The PDK used here is IHP SG13G2 with a modified .lib file: the timing, capacitance and power values were changed, while the .lef, .gds and wire RC files are unchanged. All results below are for the modified .lib, and differ from what the original PDK gives.

[config.mk]
export PLATFORM = ihp-sg13g2
export DESIGN_NAME = display_tx_ctrl
export DESIGN_NICKNAME = d
export VERILOG_FILES = /design/src/rtl/display_tx_ctrl.sv
export SDC_FILE = /design/constraint.sdc
export NUM_CORES = 1
export LEC_CHECK = 0
export ABC_AREA = 1
export BUFFER_PORTS_ARGS = -buffer_cell sg13g2_buf_2
export CORE_UTILIZATION = 55
export CTS_BUF_LIST = sg13g2_buf_4
export CTS_CLUSTER_SIZE = 6
export DETAILED_ROUTE_END_ITERATION = 8
export LIB_FILES = /design/modified/sg13g2_stdcell_typ_1p20V_25C.lib
export PLACE_DENSITY = 0.76
export SLEW_MARGIN = 10
export SYNTH_ARGS = -nofsm -noshare
export SYNTH_HDL_FRONTEND = slang
export SYNTH_SLANG_ARGS = --single-unit
[constraint.sdc]
create_clock -name clk -period 4.81 [get_ports clk]
set_input_delay 0.7215 -clock clk [delete_from_list [all_inputs] [get_ports clk]]
set_output_delay 0.7215 -clock clk [all_outputs]
set_load 0.01 [all_outputs]
[src/rtl/display_tx_ctrl.sv]
// Write-only I2C master for an SSD1306-class OLED: sends the init command list or streams one frame.
// Optional macro DTCU_NACK_ABORT_EN: a NACK ends the transaction with STOP after the current ACK bit.
module display_tx_ctrl #(
   parameter logic [6:0]  DEV_ADDR    = 7'h3C,
   parameter int unsigned SCL_HALF    = 16,
   parameter int unsigned FRAME_BYTES = 1024
) (
   input  logic       clk,
   input  logic       reset,
   input  logic       init_display,
   input  logic       send_frame,
   input  logic [7:0] frame_data,
   input  logic       SDA_IN,
   output logic [9:0] data_address,
   output logic       get_next_data,
   output logic       SCL,
   output logic       SDA_OUT,
   output logic       busy,
   output logic       NACK
);

   typedef enum logic [2:0] {IDLE, START, BYTE, ACK, STOP, BUSFREE} state_t;

   localparam logic [15:0] HALF_END   = 16'(SCL_HALF - 1);
   localparam logic [15:0] BIT_END    = 16'(2 * SCL_HALF - 1);
   localparam logic [15:0] MID_LOW    = 16'(SCL_HALF / 2);
   localparam logic [15:0] MID_HIGH   = 16'(SCL_HALF + SCL_HALF / 2);
   localparam logic [10:0] LAST_INIT  = 11'd32;
   localparam logic [10:0] LAST_FRAME = 11'(FRAME_BYTES + 1);
   localparam logic [9:0]  ADDR_LAST  = 10'(FRAME_BYTES - 1);

`ifdef DTCU_NACK_ABORT_EN
   localparam logic ABORT_ON_NACK = 1'b1;
`else
   localparam logic ABORT_ON_NACK = 1'b0;
`endif

   state_t      state, state_next;
   logic [15:0] cnt;
   logic [2:0]  bit_cnt;
   logic [10:0] byte_idx;
   logic [4:0]  cmd_idx;
   logic [7:0]  sh;
   logic        sda, nack, is_init;
   logic        bit_end, stop_now, load_next;

   function automatic logic [7:0] init_cmd(input logic [4:0] i);
      case (i)
         5'd0:  init_cmd = 8'hAE;  5'd1:  init_cmd = 8'hD5;  5'd2:  init_cmd = 8'h80;
         5'd3:  init_cmd = 8'hA8;  5'd4:  init_cmd = 8'h3F;  5'd5:  init_cmd = 8'hD3;
         5'd6:  init_cmd = 8'h00;  5'd7:  init_cmd = 8'h40;  5'd8:  init_cmd = 8'h8D;
         5'd9:  init_cmd = 8'h14;  5'd10: init_cmd = 8'h20;  5'd11: init_cmd = 8'h00;
         5'd12: init_cmd = 8'hA1;  5'd13: init_cmd = 8'hC8;  5'd14: init_cmd = 8'hDA;
         5'd15: init_cmd = 8'h12;  5'd16: init_cmd = 8'h81;  5'd17: init_cmd = 8'hCF;
         5'd18: init_cmd = 8'hD9;  5'd19: init_cmd = 8'hF1;  5'd20: init_cmd = 8'hDB;
         5'd21: init_cmd = 8'h40;  5'd22: init_cmd = 8'hA4;  5'd23: init_cmd = 8'hA6;
         5'd24: init_cmd = 8'h21;  5'd25: init_cmd = 8'h00;  5'd26: init_cmd = 8'h7F;
         5'd27: init_cmd = 8'h22;  5'd28: init_cmd = 8'h00;  5'd29: init_cmd = 8'h07;
         5'd30: init_cmd = 8'hAF;
         default: init_cmd = 8'hE3;
      endcase
   endfunction

   always_ff @(posedge clk or posedge reset) begin
      if (reset) state <= IDLE;
      else       state <= state_next;
   end

   always_comb begin
      state_next = state;
      case (state)
         IDLE:    if (init_display || send_frame) state_next = START;
         START:   if (cnt == HALF_END) state_next = BYTE;
         BYTE:    if (bit_end && bit_cnt == 3'd0) state_next = ACK;
         ACK:     if (bit_end) state_next = stop_now ? STOP : BYTE;
         STOP:    if (bit_end) state_next = BUSFREE;
         BUSFREE: if (cnt == HALF_END) state_next = IDLE;
         default: state_next = IDLE;
      endcase
   end

   always_comb begin
      bit_end       = (cnt == BIT_END);
      stop_now      = (is_init ? (byte_idx == LAST_INIT) : (byte_idx == LAST_FRAME))
                      || (ABORT_ON_NACK && nack);
      load_next     = (state == ACK) && bit_end && !stop_now;
      get_next_data = load_next && !is_init && (byte_idx != 11'd0);
      busy          = (state != IDLE);
      NACK          = nack;
      SDA_OUT       = sda;
      case (state)
         BYTE, ACK, STOP: SCL = (cnt > HALF_END);
         default:         SCL = 1'b1;
      endcase
   end

   // SDA is registered so it only moves at the SCL-low midpoint; START/STOP edges come from state entry/exit.
   always_ff @(posedge clk or posedge reset) begin
      if (reset) begin
         cnt          <= '0;
         bit_cnt      <= 3'd7;
         byte_idx     <= '0;
         cmd_idx      <= '0;
         sh           <= '1;
         sda          <= 1'b1;
         nack         <= 1'b0;
         is_init      <= 1'b0;
         data_address <= '0;
      end else begin
         if (state == IDLE || state_next != state || bit_end) cnt <= '0;
         else                                                  cnt <= cnt + 16'd1;
         case (state)
            IDLE: if (init_display || send_frame) begin
               is_init  <= init_display;
               nack     <= 1'b0;
               byte_idx <= '0;
               cmd_idx  <= '0;
               bit_cnt  <= 3'd7;
               sh       <= {DEV_ADDR, 1'b0};
               sda      <= 1'b0;
               if (!init_display) data_address <= '0;
            end
            BYTE: begin
               if (cnt == MID_LOW) sda <= sh[7];
               if (bit_end) begin
                  sh      <= {sh[6:0], 1'b0};
                  bit_cnt <= bit_cnt - 3'd1;
               end
            end
            ACK: begin
               if (cnt == MID_LOW) sda <= 1'b1;
               if (cnt == MID_HIGH && SDA_IN) nack <= 1'b1;
               if (load_next) begin
                  byte_idx <= byte_idx + 11'd1;
                  if (byte_idx == 11'd0) begin
                     sh <= is_init ? 8'h00 : 8'h40;
                  end else if (is_init) begin
                     sh      <= init_cmd(cmd_idx);
                     cmd_idx <= cmd_idx + 5'd1;
                  end else begin
                     sh           <= frame_data;
                     data_address <= (data_address == ADDR_LAST) ? '0 : data_address + 10'd1;
                  end
               end
            end
            STOP: begin
               if (cnt == MID_LOW) sda <= 1'b0;
               if (bit_end)        sda <= 1'b1;
            end
            default: ;
         endcase
      end
   end

endmodule

[ihp-sg13g2_excerpts/config.mk]
# From ihp-sg13g2/config.mk (excerpt)
# The design's config.mk overrides what is set with ?=.
export DONT_USE_CELLS += \
sg13g2_lgcp_1 \
sg13g2_sighold \
sg13g2_slgcp_1 \
sg13g2_dfrbp_2
export CORE_MARGIN ?= 17.5
export PLACE_DENSITY ?= 0.65
export MIN_ROUTING_LAYER    ?= Metal2
export MAX_ROUTING_LAYER    ?= Metal5
[ihp-sg13g2_excerpts/tech.lef]
# From ihp-sg13g2/lef/sg13g2_tech.lef (excerpt)
LAYER Metal2
  TYPE ROUTING ;
  DIRECTION VERTICAL ;
  PITCH 0.48 ;
  WIDTH 0.20 ;
END Metal2
LAYER Metal3
  TYPE ROUTING ;
  DIRECTION HORIZONTAL ;
  PITCH 0.42 ;
  WIDTH 0.20 ;
END Metal3
LAYER Metal4
  TYPE ROUTING ;
  DIRECTION VERTICAL ;
  PITCH 0.48 ;
  WIDTH 0.20 ;
END Metal4
LAYER Metal5
  TYPE ROUTING ;
  DIRECTION HORIZONTAL ;
  PITCH 0.42 ;
  WIDTH 0.20 ;
END Metal5
# From ihp-sg13g2/lef/sg13g2_stdcell.lef (excerpt)
SITE CoreSite
  CLASS CORE ;
  SIZE 0.48 BY 3.78 ;
END CoreSite
[ihp-sg13g2_excerpts/setRC.tcl]
# From ihp-sg13g2/setRC.tcl (excerpt)
# kohm/um and pF/um, for estimates until the routed wires are extracted.
set_layer_rc -layer Metal2 -resistance 2.53519E-03 -capacitance 1.69121E-04
set_layer_rc -layer Metal3 -resistance 1.54329E-03 -capacitance 1.82832E-04
set_layer_rc -layer Metal4 -resistance 6.31424E-04 -capacitance 1.66454E-04
set_layer_rc -layer Metal5 -resistance 6.84051E-04 -capacitance 8.57431E-05
set_wire_rc -signal -resistance 2.07259E-03 -capacitance 1.73072E-04
set_wire_rc -clock -resistance 2.48603E-03 -capacitance 1.44812E-04
[ihp-sg13g2_excerpts/modified/cells.lib]
/* Modified .lib (not the original IHP SG13G2 values) */
/* An excerpt, not the whole library; the values are the modified ones that the flow read. Cells:
   for some kinds of gate, the type with the most total area after synthesis of run 1. Some cells of
   the worst setup path after layout of run 1 are included. Some of that path's arcs have their
   delay table, with only the index points near the path's slews and loads. Where several tables fit
   an arc's edges, the slowest sets its delay; tables that set no delay on this path are left out.
   Further tables are examples, with their first few index points only. Everything else is left out.
   */
/* /design/modified/sg13g2_stdcell_typ_1p20V_25C.lib (modified) */
library (sg13g2_stdcell_typ_1p20V_25C) {
  delay_model : table_lookup;
  capacitive_load_unit (1,pf);
  leakage_power_unit : "1pW";
  time_unit : "1ns";
  voltage_unit : "1V";
  input_threshold_pct_fall : 50;
  input_threshold_pct_rise : 50;
  nom_voltage : 1.2;
  output_threshold_pct_fall : 50;
  output_threshold_pct_rise : 50;
  slew_lower_threshold_pct_fall : 20;
  slew_lower_threshold_pct_rise : 20;
  slew_upper_threshold_pct_fall : 80;
  slew_upper_threshold_pct_rise : 80;
  power_lut_template (POWER_7x7ds1) {
    variable_1 : input_transition_time;
    variable_2 : total_output_net_capacitance;
  }
  lu_table_template (TIMING_DELAY_7x7ds1) {
    variable_1 : input_net_transition;
    variable_2 : total_output_net_capacitance;
  }
  power_lut_template (passive_POWER_7x1ds1) {
    variable_1 : input_transition_time;
  }
  cell (sg13g2_a21oi_1) {
    area : 9.072;
    cell_leakage_power : 224.375;
    pin (Y) {
      direction : "output";
      function : "!((A1*A2)+B1)";
      timing () {
        related_pin : "A1";
        timing_sense : negative_unate;
        timing_type : combinational;
        cell_rise (TIMING_DELAY_7x7ds1) {
          index_1 ("0.0186, 0.0966, 0.174");
          index_2 ("0.001, 0.0234");
          values ( \
            "0.0591069, 0.225166", \
            "0.0915362, 0.266064", \
            "0.109288, 0.30045" \
          );
        }
      }
    }
    pin (A1) {
      direction : "input";
      capacitance : 0.00367698;
      rise_capacitance : 0.00364282;
      fall_capacitance : 0.00371114;
    }
    pin (A2) {
      direction : "input";
      capacitance : 0.00372038;
      rise_capacitance : 0.0037769;
      fall_capacitance : 0.00366386;
    }
    pin (B1) {
      direction : "input";
      capacitance : 0.00351151;
      rise_capacitance : 0.00359754;
      fall_capacitance : 0.0034255;
    }
  }
  cell (sg13g2_and3_1) {
    area : 12.7008;
    cell_leakage_power : 165.728;
    pin (X) {
      direction : "output";
      function : "(A*B*C)";
      timing () {
        related_pin : "A";
        timing_sense : positive_unate;
        timing_type : combinational;
        cell_rise (TIMING_DELAY_7x7ds1) {
          index_1 ("0.0186, 0.0966, 0.174");
          index_2 ("0.001, 0.0234, 0.039");
          values ( \
            "0.140245, 0.258192, 0.326775", \
            "0.189852, 0.308596, 0.377628", \
            "0.225964, 0.347103, 0.416169" \
          );
        }
      }
    }
    pin (A) {
      direction : "input";
      capacitance : 0.00266251;
      rise_capacitance : 0.00265503;
      fall_capacitance : 0.00266997;
    }
    pin (B) {
      direction : "input";
      capacitance : 0.00264013;
      rise_capacitance : 0.00268436;
      fall_capacitance : 0.0025959;
    }
    pin (C) {
      direction : "input";
      capacitance : 0.0026486;
      rise_capacitance : 0.00270544;
      fall_capacitance : 0.00259177;
    }
  }
  cell (sg13g2_buf_1) {
    area : 7.2576;
    cell_leakage_power : 121.349;
    pin (X) {
      direction : "output";
      function : "A";
      timing () {
        related_pin : "A";
        timing_sense : positive_unate;
        timing_type : combinational;
        cell_rise (TIMING_DELAY_7x7ds1) {
          index_1 ("0.0966, 0.174, 0.3294, 0.6408");
          index_2 ("0.001, 0.0234, 0.039");
          values ( \
            "0.0896122, 0.161166, 0.208305", \
            "0.112091, 0.184441, 0.23149", \
            "0.143541, 0.21892, 0.265881", \
            "0.18582, 0.268929, 0.315486" \
          );
        }
      }
    }
    pin (A) {
      direction : "input";
      capacitance : 0.00237656;
      rise_capacitance : 0.00240737;
      fall_capacitance : 0.00234575;
    }
  }
  cell (sg13g2_dfrbpq_1) {
    area : 48.9888;
    cell_leakage_power : 990.401;
    pin (Q) {
      direction : "output";
      function : "IQ";
      timing () {
        related_pin : "CLK";
        timing_sense : non_unate;
        timing_type : rising_edge;
        cell_rise (TIMING_DELAY_7x7ds1) {
          index_1 ("0.0186, 0.0966");
          index_2 ("0.001, 0.0234, 0.039");
          values ( \
            "0.293867, 0.416525, 0.497959", \
            "0.3645, 0.48824, 0.569892" \
          );
        }
      }
    }
    pin (CLK) {
      direction : "input";
      capacitance : 0.00379446;
      rise_capacitance : 0.00406801;
      fall_capacitance : 0.00347532;
      internal_power () {
        rise_power (passive_POWER_7x1ds1) {
          index_1 ("0.0186, 0.0966");
          values ( \
            "0.0123724, 0.0119398" \
          );
        }
      }
    }
    pin (D) {
      direction : "input";
      capacitance : 0.00194488;
      rise_capacitance : 0.00193106;
      fall_capacitance : 0.00195872;
    }
    pin (RESET_B) {
      direction : "input";
      capacitance : 0.00696872;
      rise_capacitance : 0.00698233;
      fall_capacitance : 0.00695738;
    }
    ff (IQ,IQN) {
      clear : "RESET_B'";
      clocked_on : "CLK";
      next_state : "D";
    }
  }
  cell (sg13g2_inv_1) {
    area : 5.4432;
    cell_leakage_power : 74.3438;
    pin (Y) {
      direction : "output";
      function : "!(A)";
      timing () {
        related_pin : "A";
        timing_sense : negative_unate;
        timing_type : combinational;
        cell_fall (TIMING_DELAY_7x7ds1) {
          index_1 ("0.0966, 0.174, 0.3294");
          index_2 ("0.001, 0.0234");
          values ( \
            "0.0519863, 0.154384", \
            "0.0660329, 0.198982", \
            "0.0837982, 0.26572" \
          );
        }
      }
      internal_power () {
        related_pin : "A";
        rise_power (POWER_7x7ds1) {
          index_1 ("0.0186, 0.0966");
          index_2 ("0.001, 0.0234, 0.039");
          values ( \
            "0.00163984, 0.00210873, 0.00210228", \
            "0.00163935, 0.00184772, 0.00193051" \
          );
        }
      }
    }
    pin (A) {
      direction : "input";
      capacitance : 0.00283878;
      rise_capacitance : 0.00289001;
      fall_capacitance : 0.00278755;
    }
  }
  cell (sg13g2_nand2_1) {
    area : 7.2576;
    cell_leakage_power : 89.3702;
    pin (Y) {
      direction : "output";
      function : "!(A*B)";
      timing () {
        related_pin : "A";
        timing_sense : negative_unate;
        timing_type : combinational;
        cell_fall (TIMING_DELAY_7x7ds1) {
          index_1 ("0.0966, 0.174, 0.3294");
          index_2 ("0.001, 0.0234");
          values ( \
            "0.104274, 0.32623", \
            "0.129572, 0.39636", \
            "0.164168, 0.506595" \
          );
        }
      }
    }
    pin (A) {
      direction : "input";
      capacitance : 0.00279935;
      rise_capacitance : 0.00283981;
      fall_capacitance : 0.00275889;
    }
    pin (B) {
      direction : "input";
      capacitance : 0.00288878;
      rise_capacitance : 0.00300315;
      fall_capacitance : 0.00277439;
    }
  }
  cell (sg13g2_nor2_1) {
    area : 7.2576;
    cell_leakage_power : 126.873;
    pin (Y) {
      direction : "output";
      function : "!(A+B)";
    }
    pin (A) {
      direction : "input";
      capacitance : 0.00410492;
      rise_capacitance : 0.00406644;
      fall_capacitance : 0.00414339;
    }
    pin (B) {
      direction : "input";
      capacitance : 0.00394073;
      rise_capacitance : 0.00404024;
      fall_capacitance : 0.00384121;
    }
  }
  cell (sg13g2_nor2_2) {
    area : 10.8864;
    pin (Y) {
      direction : "output";
      function : "!(A+B)";
      timing () {
        related_pin : "B";
        timing_sense : negative_unate;
        timing_type : combinational;
        cell_rise (TIMING_DELAY_7x7ds1) {
          index_1 ("0.0966, 0.174, 0.3294");
          index_2 ("0.039, 0.0648");
          values ( \
            "0.300475, 0.426242", \
            "0.35475, 0.483981", \
            "0.445367, 0.591633" \
          );
        }
      }
    }
    pin (A) {
      direction : "input";
      capacitance : 0.00783448;
      rise_capacitance : 0.00777276;
      fall_capacitance : 0.0078962;
    }
    pin (B) {
      direction : "input";
      capacitance : 0.00756583;
      rise_capacitance : 0.00776401;
      fall_capacitance : 0.00736764;
    }
  }
  cell (sg13g2_o21ai_1) {
    area : 9.072;
    cell_leakage_power : 129.173;
    pin (Y) {
      direction : "output";
      function : "!((A1+A2)*B1)";
      timing () {
        related_pin : "B1";
        timing_sense : negative_unate;
        timing_type : combinational;
        when : "(!A1 * A2)";
        cell_rise (TIMING_DELAY_7x7ds1) {
          index_1 ("0.0966, 0.174, 0.3294");
          index_2 ("0.001, 0.0234");
          values ( \
            "0.0714886, 0.210576", \
            "0.0893926, 0.262333", \
            "0.114768, 0.345454" \
          );
        }
      }
      internal_power () {
        related_pin : "B1";
        rise_power (POWER_7x7ds1) {
          index_1 ("0.0186, 0.0966, 0.174");
          index_2 ("0.001, 0.0234");
          values ( \
            "0.0012083, 0.00157471", \
            "0.00109887, 0.00140631", \
            "0.00120466, 0.00130311" \
          );
        }
      }
    }
    pin (A1) {
      direction : "input";
      capacitance : 0.00337155;
      rise_capacitance : 0.00346418;
      fall_capacitance : 0.00327892;
    }
    pin (A2) {
      direction : "input";
      capacitance : 0.0033406;
      rise_capacitance : 0.00352754;
      fall_capacitance : 0.00315366;
    }
    pin (B1) {
      direction : "input";
      capacitance : 0.00320963;
      rise_capacitance : 0.00329962;
      fall_capacitance : 0.00311964;
    }
  }
  cell (sg13g2_or4_1) {
    area : 14.5152;
    cell_leakage_power : 139.002;
    pin (X) {
      direction : "output";
      function : "(A+B+C+D)";
      timing () {
        related_pin : "A";
        timing_sense : positive_unate;
        timing_type : combinational;
        cell_rise (TIMING_DELAY_7x7ds1) {
          index_1 ("0.0186, 0.0966, 0.174");
          index_2 ("0.001, 0.0234, 0.039");
          values ( \
            "0.071603, 0.145422, 0.192259", \
            "0.117268, 0.190925, 0.237777", \
            "0.148823, 0.223789, 0.270471" \
          );
        }
      }
    }
    pin (A) {
      direction : "input";
      capacitance : 0.00305366;
      rise_capacitance : 0.0030692;
      fall_capacitance : 0.00303812;
    }
    pin (B) {
      direction : "input";
      capacitance : 0.00294664;
      rise_capacitance : 0.00298805;
      fall_capacitance : 0.00290523;
    }
    pin (C) {
      direction : "input";
      capacitance : 0.00290798;
      rise_capacitance : 0.00296814;
      fall_capacitance : 0.00284784;
    }
    pin (D) {
      direction : "input";
      capacitance : 0.0028111;
      rise_capacitance : 0.00293415;
      fall_capacitance : 0.00268805;
    }
  }
  cell (sg13g2_xnor2_1) {
    area : 14.5152;
    cell_leakage_power : 331.104;
    pin (Y) {
      direction : "output";
      function : "!(A^B)";
      timing () {
        related_pin : "A";
        timing_sense : non_unate;
        timing_type : combinational;
        cell_rise (TIMING_DELAY_7x7ds1) {
          index_1 ("0.0186, 0.0966, 0.174");
          index_2 ("0.001, 0.0234");
          values ( \
            "0.0641874, 0.21997", \
            "0.0966866, 0.257928", \
            "0.116876, 0.290713" \
          );
        }
      }
    }
    pin (A) {
      direction : "input";
      capacitance : 0.00736454;
      rise_capacitance : 0.00740802;
      fall_capacitance : 0.00732107;
    }
    pin (B) {
      direction : "input";
      capacitance : 0.00666569;
      rise_capacitance : 0.00669359;
      fall_capacitance : 0.00663778;
    }
  }
}
(results with the modified .lib)
The excerpt's cells in the synthesized netlist of run 1
Instances and area
  dfrbpq_1: count 59, area of all instances 2890.3 µm²
  inv_1: count 90, area of all instances 489.9 µm²
  o21ai_1: count 50, area of all instances 453.6 µm²
  a21oi_1: count 45, area of all instances 408.2 µm²
  nor2_1: count 55, area of all instances 399.2 µm²
  nand2_1: count 52, area of all instances 377.4 µm²
  buf_1: count 12, area of all instances 87.1 µm²
  or4_1: count 6, area of all instances 87.1 µm²
  nor2_2: count 4, area of all instances 43.5 µm²
  xnor2_1: count 3, area of all instances 43.5 µm²
  and3_1: count 1, area of all instances 12.7 µm²
  types not in the excerpt (19): count 109, area of all instances 1130.2 µm²
  all cells: count 486, area of all instances 6422.8 µm²

Worst setup path after layout of run 1, arc by arc
With extracted wires. A load is pins plus wire; the timer also models wire resistance, so a delay can differ from the table's value at that load.
Launch
  kind: register to register
  clock arrival at the launching flip-flop: 0.3047 ns
Arcs
  dfrbpq_1: timing arc CLK -> Q, edges rise -> rise, wire delay to the input 0.0000 ns, input transition 0.0442 ns, fanout 4, load capacitance 0.0186 pF, cell delay 0.4133 ns, output arrival 0.7180 ns
  inv_1: timing arc A -> Y, edges rise -> fall, wire delay to the input 0.0001 ns, input transition 0.1559 ns, fanout 3, load capacitance 0.0146 pF, cell delay 0.1391 ns, output arrival 0.8572 ns
  nor2_2: timing arc B -> Y, edges fall -> rise, wire delay to the input 0.0000 ns, input transition 0.1001 ns, fanout 8, load capacitance 0.0404 pF, cell delay 0.3093 ns, output arrival 1.1666 ns
  nand2_1: timing arc A -> Y, edges rise -> fall, wire delay to the input 0.0007 ns, input transition 0.3036 ns, fanout 3, load capacitance 0.0191 pF, cell delay 0.4247 ns, output arrival 1.5921 ns
  nor3_2: timing arc B -> Y, edges fall -> rise, wire delay to the input 0.0003 ns, input transition 0.3504 ns, fanout 8, load capacitance 0.0458 pF, cell delay 0.6248 ns, output arrival 2.2172 ns
  nor2_2: timing arc B -> Y, edges rise -> fall, wire delay to the input 0.0016 ns, input transition 0.5776 ns, fanout 6, load capacitance 0.0361 pF, cell delay 0.3900 ns, output arrival 2.6087 ns
  nor2_1: timing arc B -> Y, edges fall -> rise, wire delay to the input 0.0003 ns, input transition 0.2908 ns, fanout 5, load capacitance 0.0223 pF, cell delay 0.4513 ns, output arrival 3.0603 ns
  buf_1: timing arc A -> X, edges rise -> rise, wire delay to the input 0.0003 ns, input transition 0.4150 ns, fanout 5, load capacitance 0.0193 pF, cell delay 0.2183 ns, output arrival 3.2789 ns
  buf_1: timing arc A -> X, edges rise -> rise, wire delay to the input 0.0002 ns, input transition 0.0992 ns, fanout 6, load capacitance 0.0262 pF, cell delay 0.1703 ns, output arrival 3.4494 ns
  nand3_1: timing arc A -> Y, edges rise -> fall, wire delay to the input 0.0003 ns, input transition 0.1222 ns, fanout 1, load capacitance 0.0056 pF, cell delay 0.2090 ns, output arrival 3.6586 ns
  o21ai_1: timing arc B1 -> Y, edges fall -> rise, wire delay to the input 0.0001 ns, input transition 0.1734 ns, fanout 1, load capacitance 0.0026 pF, cell delay 0.1014 ns, output arrival 3.7600 ns
End of the path
  data arrival time: 3.7600 ns
  data required time: 4.8638 ns
  slack: 1.1038 ns

(results with the modified .lib)
==> results of run 1 <==
-- synthesized netlist by cell type (all sizes together), types with 5 or more instances --
library cell | number | area, sq um
a21o | 6 | 76.2
a21oi | 45 | 408
a221oi | 8 | 116
a22oi | 5 | 54.2
buf | 17 | 132
dfrbpq | 59 | 2890
inv | 95 | 533
nand2 | 56 | 421
nand3 | 31 | 281
nand4 | 5 | 54.4
nor2 | 59 | 443
nor3 | 19 | 187
o21ai | 50 | 454
or4 | 6 | 87.1
-- final timing paths --
| kind | end | slack (ps) | cells after the start |
|---|---|---|---|
| worst max-delay path | data_address[3] | 1100 | 10 |
| worst min-delay path | sh[1] | 550 | 1 |
| worst max register to register | data_address[3] | 1100 | 10 |
| worst min register to register | sh[1] | 550 | 1 |
| max in group asynchronous | data_address[4] | 2910 | 5 |
| min in group asynchronous | cnt[1] | 930 | 2 |
-- metrics by stage --
step	power [mW]	utilization	cell area, sq um
finish	1.02	0.621	7070
global route	1.05	0.621	7070
CTS	1.02	0.621	7070
detailed placement	0.750	0.593	6750
global placement	0.750	0.593	6750
floorplan	0.743	-	6420
-- layer usage --
metal	part of all wire	vias to the layer above	global-route usage	routed length [microns]
Metal2	0.52	1534	0.226	6290
Metal5	0.0031	-	0	38
Metal1	-	1770	-	-
Metal4	0.048	2	0.00137	578
Metal3	0.43	123	0.129	5240
-- registers in the layout, indices dropped and copies added (netlist names) --
| signal | count |
|---|---|
| NACK | 1 |
| SDA_OUT | 1 |
| bit_cnt | 3 |
| byte_idx | 11 |
| cmd_idx | 5 |
| cnt | 16 |
| data_address | 10 |
| is_init | 1 |
| sh | 8 |
| state | 3 |
-- layout make-up --
cell class / count / area, sq um
inverters: 95 / 533
multi-input cells: 315 / 2870
clock buffers: 22 / 319
fillers: 628 / 4310
flip-flops and latches: 59 / 2890
repair buffers: 56 / 455
-- critical path: stages, from the launching register on --
cell and delay [ps]:
dfrbpq_1 410, inv_1 140, nor2_2 310, nand2_1 420
nor3_2 620, nor2_2 390, nor2_1 450, buf_1 220
buf_1 170, nand3_1 210, o21ai_1 100
-- report_power, final --
group | internal [mW] | total, mW | switching, mW
Clock | 0.131 | 0.275 | 0.144
Combinational | 0.00660 | 0.0265 | 0.0198
Sequential | 0.713 | 0.715 | 0.00122
-- cell families (layout without fill, tap and decap cells) --
group,Yosys count,after routing,synth area share
xor gates and xnor gates,4,4,0.00904
and+or+nand+nor,197,197,0.265
buffers and inverters,112,173,0.104
DFF,59,59,0.450
AOI/OAI and AO/OA,114,114,0.173
-- placed cells by master, fill, tap and decap left out, types with 2 or more instances in the layout --
cell type	count
or4_1	6
inv_1	90
buf_2	27
nand2_1	52
nand2b_1	3
buf_4	22
nor3_1	17
nor2_2	4
nand3b_1	4
nor2b_1	4
buf_1	29
nor2_1	55
a221oi_1	8
a21oi_1	45
dfrbpq_1	59
nand4_1	5
xnor2_1	3
nor4_1	4
inv_2	3
a22oi_1	5
nand2_2	4
o21ai_1	50
a21o_1	6
inv_4	2
or3_1	3
nor3_2	2
nand3_1	31
==> flow_metrics.tcl, run 1 <==
set metrics [dict create \
    hold_class "reg2reg" \
    yosysSeqAreaShare 0.450 \
    violations "max-fanout violations" \
    netlist_area_sq_um 6420 \
    end_kind "register" \
    row_count 28 \
    initial_core_util 0.564 \
    io_pins 28 \
    dpl_worst_slack_ps 1200 \
    die_y_microns 143 \
    yosysWarnings 1 \
    setup.worst_path.start "state[1]" \
    r2r-start "state[1]" \
    dp.cells 525 \
    cts-resized-gates 0 \
    grt_max_degree 17 \
    io_buffer_count 27 \
    max_freq_ghz 0.270 \
    routed_via_density 6.27 \
    skew_ps 7.93 \
    h-tree-depth 4 \
    dp_hpwl_microns 9420 \
    slew_viol_final 0 \
    fin_setup_tns_ps 0 \
    numCtsBuffers 17 \
    cts_tree "done" \
    power_leakage_nw 557 \
    hp-start "sh[1]" \
    routed-via-count 3429 \
    cts_sinks 59 \
    worstSetupStartpointType "register" \
    grt_first_pass_wirelength_microns 20000 \
    final_nets 557 \
    relSlewSlack 0.770 \
    setup-violations-final 0 \
    drive_gt1_frac 0.117 \
    final_hold_viol_count 0 \
    clkSlewWorstSetupHoldPaths_ps 50 \
    cts_post_setup_buffers_inserted 0 \
    whs_ps 552 \
    setup_slack_ps 1100 \
    chipWidth_microns 143 \
    powerDensity_nw_per_um2 144 \
    path_class "reg2reg" \
    rsz0062_at_grt "false" \
    synthToLayoutAreaGrowth_pct 10.0 \
    n_antenna_cell 0 \
    gp_congestion 0.525 \
    worst_pin_slew_ps 578 \
    cts-root-buf "buf_4" \
    drc 0 \
    path_max_fanout 8 \
    die_area_sq_um 20500 \
    core_sq_um 11400 \
    grt_overflow 0 \
    period_share 0.771 \
    cap_violations 0 \
    drt_iter0_markers 441 \
    synth_seq_cells 59 \
    antenna_left 0 \
    fin_cells 547 \
    outcome "finished with violations" \
    arrival_ps 3760 \
    cp.required_ps 4860 \
    synthDistinctLibCells 30 \
    clock_path_buffers 2 \
    ys.flop_type "dfrbpq_1" \
    dr.pass1.iters 4 \
    grtUsageTotal 0.0863 \
    vdd_drop_max_mv 1.52 \
    syn_nets 499 \
    syn_area_per_cell_sq_um 13.2 \
    finalCriticalPeriod_ps 3710 \
    antenna_found_initial 0 \
    cts_hold_buf 0 \
    tap_cells 0 \
    wl_per_cell_microns 22.2 \
    grt_pass1_vias 3363 \
    wl_microns 12200 \
    clk-insertion-delay-late_ps 310 \
    drv_fanout 1 \
    postSynthCellCount 486 \
]
(Power assumes the default switching activity.)
==> inputs of run 2 (changes only) <==
- clock period: 4.81 -> 3.57 ns (I/O delays scaled with it)
(results with the modified .lib)
==> run 2 against run 1 <==
The run still ends with max-fanout violations unresolved. Core utilization increased by 0.26 points. Fmax is 18% higher. Hold slack got worse by 3.1 ps.
==> flow_metrics.tcl, run 2 (synthesis gave the netlist of run 1 again) <==
set metrics [dict create \
    outcome "finished with violations" \
    violations "max-fanout violations" \
    wl_per_cell_microns 21.5 \
    grt_first_pass_wirelength_microns 19700 \
    power_leakage_nw 555 \
    largest_reg_flops 16 \
    drv_fanout 1 \
    n_fill_cell 625 \
    dp.cells 529 \
    relSlewSlack 0.800 \
    antenna_found_initial 0 \
    arrival_ps 3220 \
    dr.pass1.iters 5 \
    period_share 0.882 \
    final_hold_viol_count 0 \
    powerDensity_nw_per_um2 192 \
    cp.required_ps 3640 \
    synthToLayoutAreaGrowth_pct 10.5 \
    initial_core_util 0.564 \
    n_antenna_cell 0 \
    vdd_drop_max_mv 2.09 \
    cts-root-buf "buf_4" \
    grt_use_metal2 0.227 \
    max_freq_ghz 0.318 \
    routed-via-count 3448 \
    path_max_fanout 8 \
    row_count 28 \
    cts_hold_buf 0 \
    cts_post_setup_buffers_inserted 0 \
    cts_tree "done" \
    grt_max_degree 17 \
    clk-insertion-delay-late_ps 310 \
    numCtsBuffers 17 \
    core_sq_um 11400 \
    grtUsageTotal 0.0843 \
    slew_viol_final 0 \
    reg2reg_depth 11 \
    gr-usage-metal3 0.121 \
    chipWidth_microns 143 \
    gp_congestion 0.564 \
    io_buffer_count 27 \
    mostFrequentLayoutCells "inv_1, dfrbpq_1, nor2_1" \
    clkSlewWorstSetupHoldPaths_ps 50 \
    routed_via_density 6.26 \
    reg.largest.list "cnt x16, byte_idx x11, data_address x10" \
    final_nets 561 \
    finalCriticalPeriod_ps 3150 \
    rsz0062_at_grt "false" \
    cts_sinks 59 \
    fin_setup_tns_ps 0 \
    grt_pass1_vias 3325 \
    dp_hpwl_microns 9310 \
    antenna_left 0 \
    worst_pin_slew_ps 501 \
    die_y_microns 143 \
    busiest_layer "Metal2" \
    regMostFlops "cnt" \
    final_common_cell "inv_1" \
    skew_ps 7.41 \
    whs_ps 549 \
    die_area_sq_um 20500 \
    h-tree-depth 4 \
    tap_cells 0 \
    setup-violations-final 0 \
    cap_violations 0 \
    io_pins 28 \
    wl_microns 11800 \
    grt_overflow 0 \
    hold_class "reg2reg" \
    postLayoutCoreUtil 0.623 \
    hold_depth 1 \
    fin_cells 551 \
    path_class "reg2reg" \
    end_kind "register" \
    clock_path_buffers 2 \
    dpl_cell_area_sq_um 6770 \
    worstSetupStartpointType "register" \
    use_metal4 0.00160 \
    drt_iter0_markers 325 \
    drc 0 \
    cts-resized-gates 0 \
    drive_gt1_frac 0.116 \
    fin_area_sq_um 7090 \
]
## run 2: cell count changes in the layout (fill, tap and decap cells not counted), sizes merged
| cell | delta |
|---|---|
| buf | +4 |
## run 2: worst paths after layout
kind | startpoint | to | slack (ps)
worst max-delay path | state[1] | sh[0] | 420
worst min-delay path | sh[6] | sh[6] | 550
worst max register to register | state[1] | sh[0] | 420
worst min register to register | sh[6] | sh[6] | 550
max in group asynchronous | reset | data_address[2] | 1950
min in group asynchronous | reset | cnt[6] | 740
## run 2: critical path: stages, from the launching register on
cell      delay, ps
dfrbpq_1        410
inv_1           150
nor2_2          300
nand2_1         350
buf_1           200
inv_1           230
nand2_1         240
nand2_1         390
inv_1           200
buf_1           190
nor2_1          170
a21oi_1          70
## run 2: metal layers
layer   vias to the layer above  wire length [microns]  part of all wire
Metal2                     1520                   6190              0.52
Metal4                        6                    754             0.064
Metal3                      148                   4850              0.41
Metal1                     1774                      -                 -
Metal5                        -                     49            0.0041
## run 2: area by class of cell
cell class,count,area [sq um],area share
Sequential cell,59,2890,0.407
Inverter,95,533,0.0752
Multi-Input combinational cell,315,2870,0.404
Timing Repair Buffer,60,484,0.0683
Clock buffer,22,319,0.0450
## run 2: report_power, final
part	internal, mW	switching (mW)	total (mW)
logic	0.00902	0.0266	0.0357
registers	0.961	0.00163	0.963
clock network	0.176	0.188	0.365
## run 2: through the flow
step	worst slack (ps)	power (mW)
5_1_grt	2.38	1.41
3_3_place_gp	571	1.01
2_1_floorplan	539	1.00
4_1_cts	457	1.37
6_report	421	1.36
3_5_place_dp	461	1.01
==> inputs of run 3 (changes only) <==
- CORE_UTILIZATION: 55 -> 50
- PLACE_DENSITY: 0.76 -> 0.7
- RECOVER_POWER: not set -> 25
- SETUP_SLACK_MARGIN: not set -> 0.15
(results with the modified .lib)
==> run 3 against run 2 <==
First-iteration DRC count decreased by 20%. Non-clock buffer count increased by 1. Largest power group unchanged. Sequential share of layout area decreased by 0.062 points. Hold slack improved by 7.9 ps. Global-route usage decreased by 0.46 points. The run still ends with max-fanout violations unresolved. Critical path type unchanged.
==> flow_metrics.tcl, run 3 (synthesis gave the netlist of run 1 again) <==
set metrics [dict create \
    worstPathCellList "nand2_1 > inv_1 > nand3_1 > nor2_1 > nand2_2 > nor2_1 > nand3_1 > xnor2_1 > nand3_1 > o21ai_1" \
    reg.largest.list "cnt x16, byte_idx x11, data_address x10" \
    final_nets 562 \
    highest_layer "Metal5" \
    violations "max-fanout violations" \
    dr_wl_metal4_microns 638 \
    clkSlewWorstSetupHoldPaths_ps 50 \
    slew_viol_final 0 \
    power_leakage_nw 672 \
    core_sq_um 12400 \
    cap_violations 0 \
    row_count 29 \
    drt_iter0_markers 260 \
    routed_via_density 6.24 \
    grtUsageTotal 0.0797 \
    hold_class "reg2reg" \
    chipWidth_microns 148 \
    path_class "reg2reg" \
    drive_gt1_frac 0.116 \
    h-tree-depth 4 \
    mostFrequentLayoutCells "inv_1, dfrbpq_1, nor2_1" \
    drv_fanout 1 \
    outcome "finished with violations" \
    r2r-start "data_address[0]" \
    relSlewSlack 0.776 \
    grt_first_pass_wirelength_microns 20100 \
    finalCriticalPeriod_ps 3090 \
    period_share 0.864 \
    max_stage_delay_ps 420 \
    cp.required_ps 3590 \
    max_freq_ghz 0.324 \
    cp_slowest_cell "dfrbpq_1" \
    powerDensity_nw_per_um2 193 \
    wl_metal2_microns 6390 \
    numCtsBuffers 17 \
    routed-via-count 3446 \
    hold_depth 1 \
    initial_core_util 0.519 \
    cpMostUsedCell "nand3_1" \
    grt_overflow 0 \
    arrival_ps 3100 \
    worstSetupStartpointType "register" \
    whs_ps 557 \
    cts_tree "done" \
    end_kind "register" \
    rsz0062_at_grt "false" \
    largest_reg_flops 16 \
    hp-start "sh[6]" \
    timing.rr.end "data_address[9]" \
    synthToLayoutAreaGrowth_pct 10.6 \
    dr.pass1.iters 5 \
    setup-violations-final 0 \
    regMostFlops "cnt" \
    metal3_length_microns 5110 \
    grt_pass1_vias 3343 \
    vdd_drop_max_mv 3.01 \
    clock_path_buffers 2 \
    tap_cells 0 \
    antenna_found_initial 0 \
    wl_per_cell_microns 22.0 \
    wl_microns 12200 \
    cts_sinks 59 \
    dp_hpwl_microns 9560 \
    die_y_microns 148 \
    reg2reg_depth 10 \
    final_common_cell "inv_1" \
    skew_ps 7.79 \
    reg2reg_slack_ps 480 \
    clk-insertion-delay-late_ps 310 \
    final_hold_viol_count 0 \
    drc 0 \
    worst_pin_slew_ps 562 \
    fin_setup_tns_ps 0 \
    antenna_left 0 \
    cts-root-buf "buf_4" \
    gp_congestion 0.489 \
    holdPathEnd "sh[6]" \
    path_max_fanout 4 \
    die_area_sq_um 22000 \
    io_pins 28 \
    io_buffer_count 27 \
    n_antenna_cell 0 \
    grt_max_degree 17 \
]
run 3: cell types whose count changed in the layout (fill, tap and decap cells not counted):
cell     previous run  this run
buf_1              33        36
buf_2              27        25
nand2_1            52        50
nand2_2             4         6
run 3: what timing repair did:
item,4_1_cts,5_1_grt
hold endpoints to repair,0,0
setup buffers,0,1
hold buffers,0,0
gates resized for setup,0,2
setup endpoints to repair,0,9
run 3: how the worst max path moves through the flow:
| stage | from | end | slack [ps] | depth (start not counted) |
|---|---|---|---|---|
| after floorplan | reset | NACK | 540 | 1 |
| after global placement | state[1] | sh[4] | 690 | 10 |
| after detailed placement | state[1] | data_address[6] | 450 | 9 |
| after CTS | state[1] | get_next_data | 410 | 8 |
| after global routing | data_address[0] | data_address[9] | 100 | 10 |
| final | data_address[0] | data_address[9] | 480 | 10 |
run 3: critical path: cells and delay by family, from the launching register on:
kind / cells / cell delay (ps)
AO/OA/AOI/OAI: 1 / 150
XOR/XNOR: 1 / 150
AND/OR/NAND/NOR: 7 / 1940
buffers and inverters: 1 / 140
flip-flops: 1 / 420
run 3: power by group:
| group | switching [mW] | internal [mW] | total [mW] |
|---|---|---|---|
| clock | 0.193 | 0.176 | 0.370 |
| combinational | 0.0264 | 0.00893 | 0.0354 |
| sequential | 0.00166 | 0.961 | 0.963 |
| total | 0.221 | 1.15 | 1.37 |
run 3: routing by layer:
metal,track usage,vias up
Metal1,-,1775
Metal2,0.211,1535
Metal3,0.118,133
Metal4,0.000210,3
Metal5,0,-
run 3: layout make-up:
cell class / instances / area (sq um)
fillers: 713 / 5260
flip-flops and latches: 59 / 2890
inverters: 95 / 533
repair buffers: 61 / 488
multi-input cells: 315 / 2870
clock buffers: 22 / 319
run 3: stage by stage:
stage               setup WS, ps  utilization  instances  cell area, sq um  total power, mW
floorplan                    539            -        486              6420             1.00
global route                 104        0.575        552              7110             1.41
detailed placement           451        0.548        529              6770             1.01
global placement             685        0.548        529              6770             1.01
CTS                          410        0.574        551              7090             1.38
finish                       484        0.575        552              7110             1.37
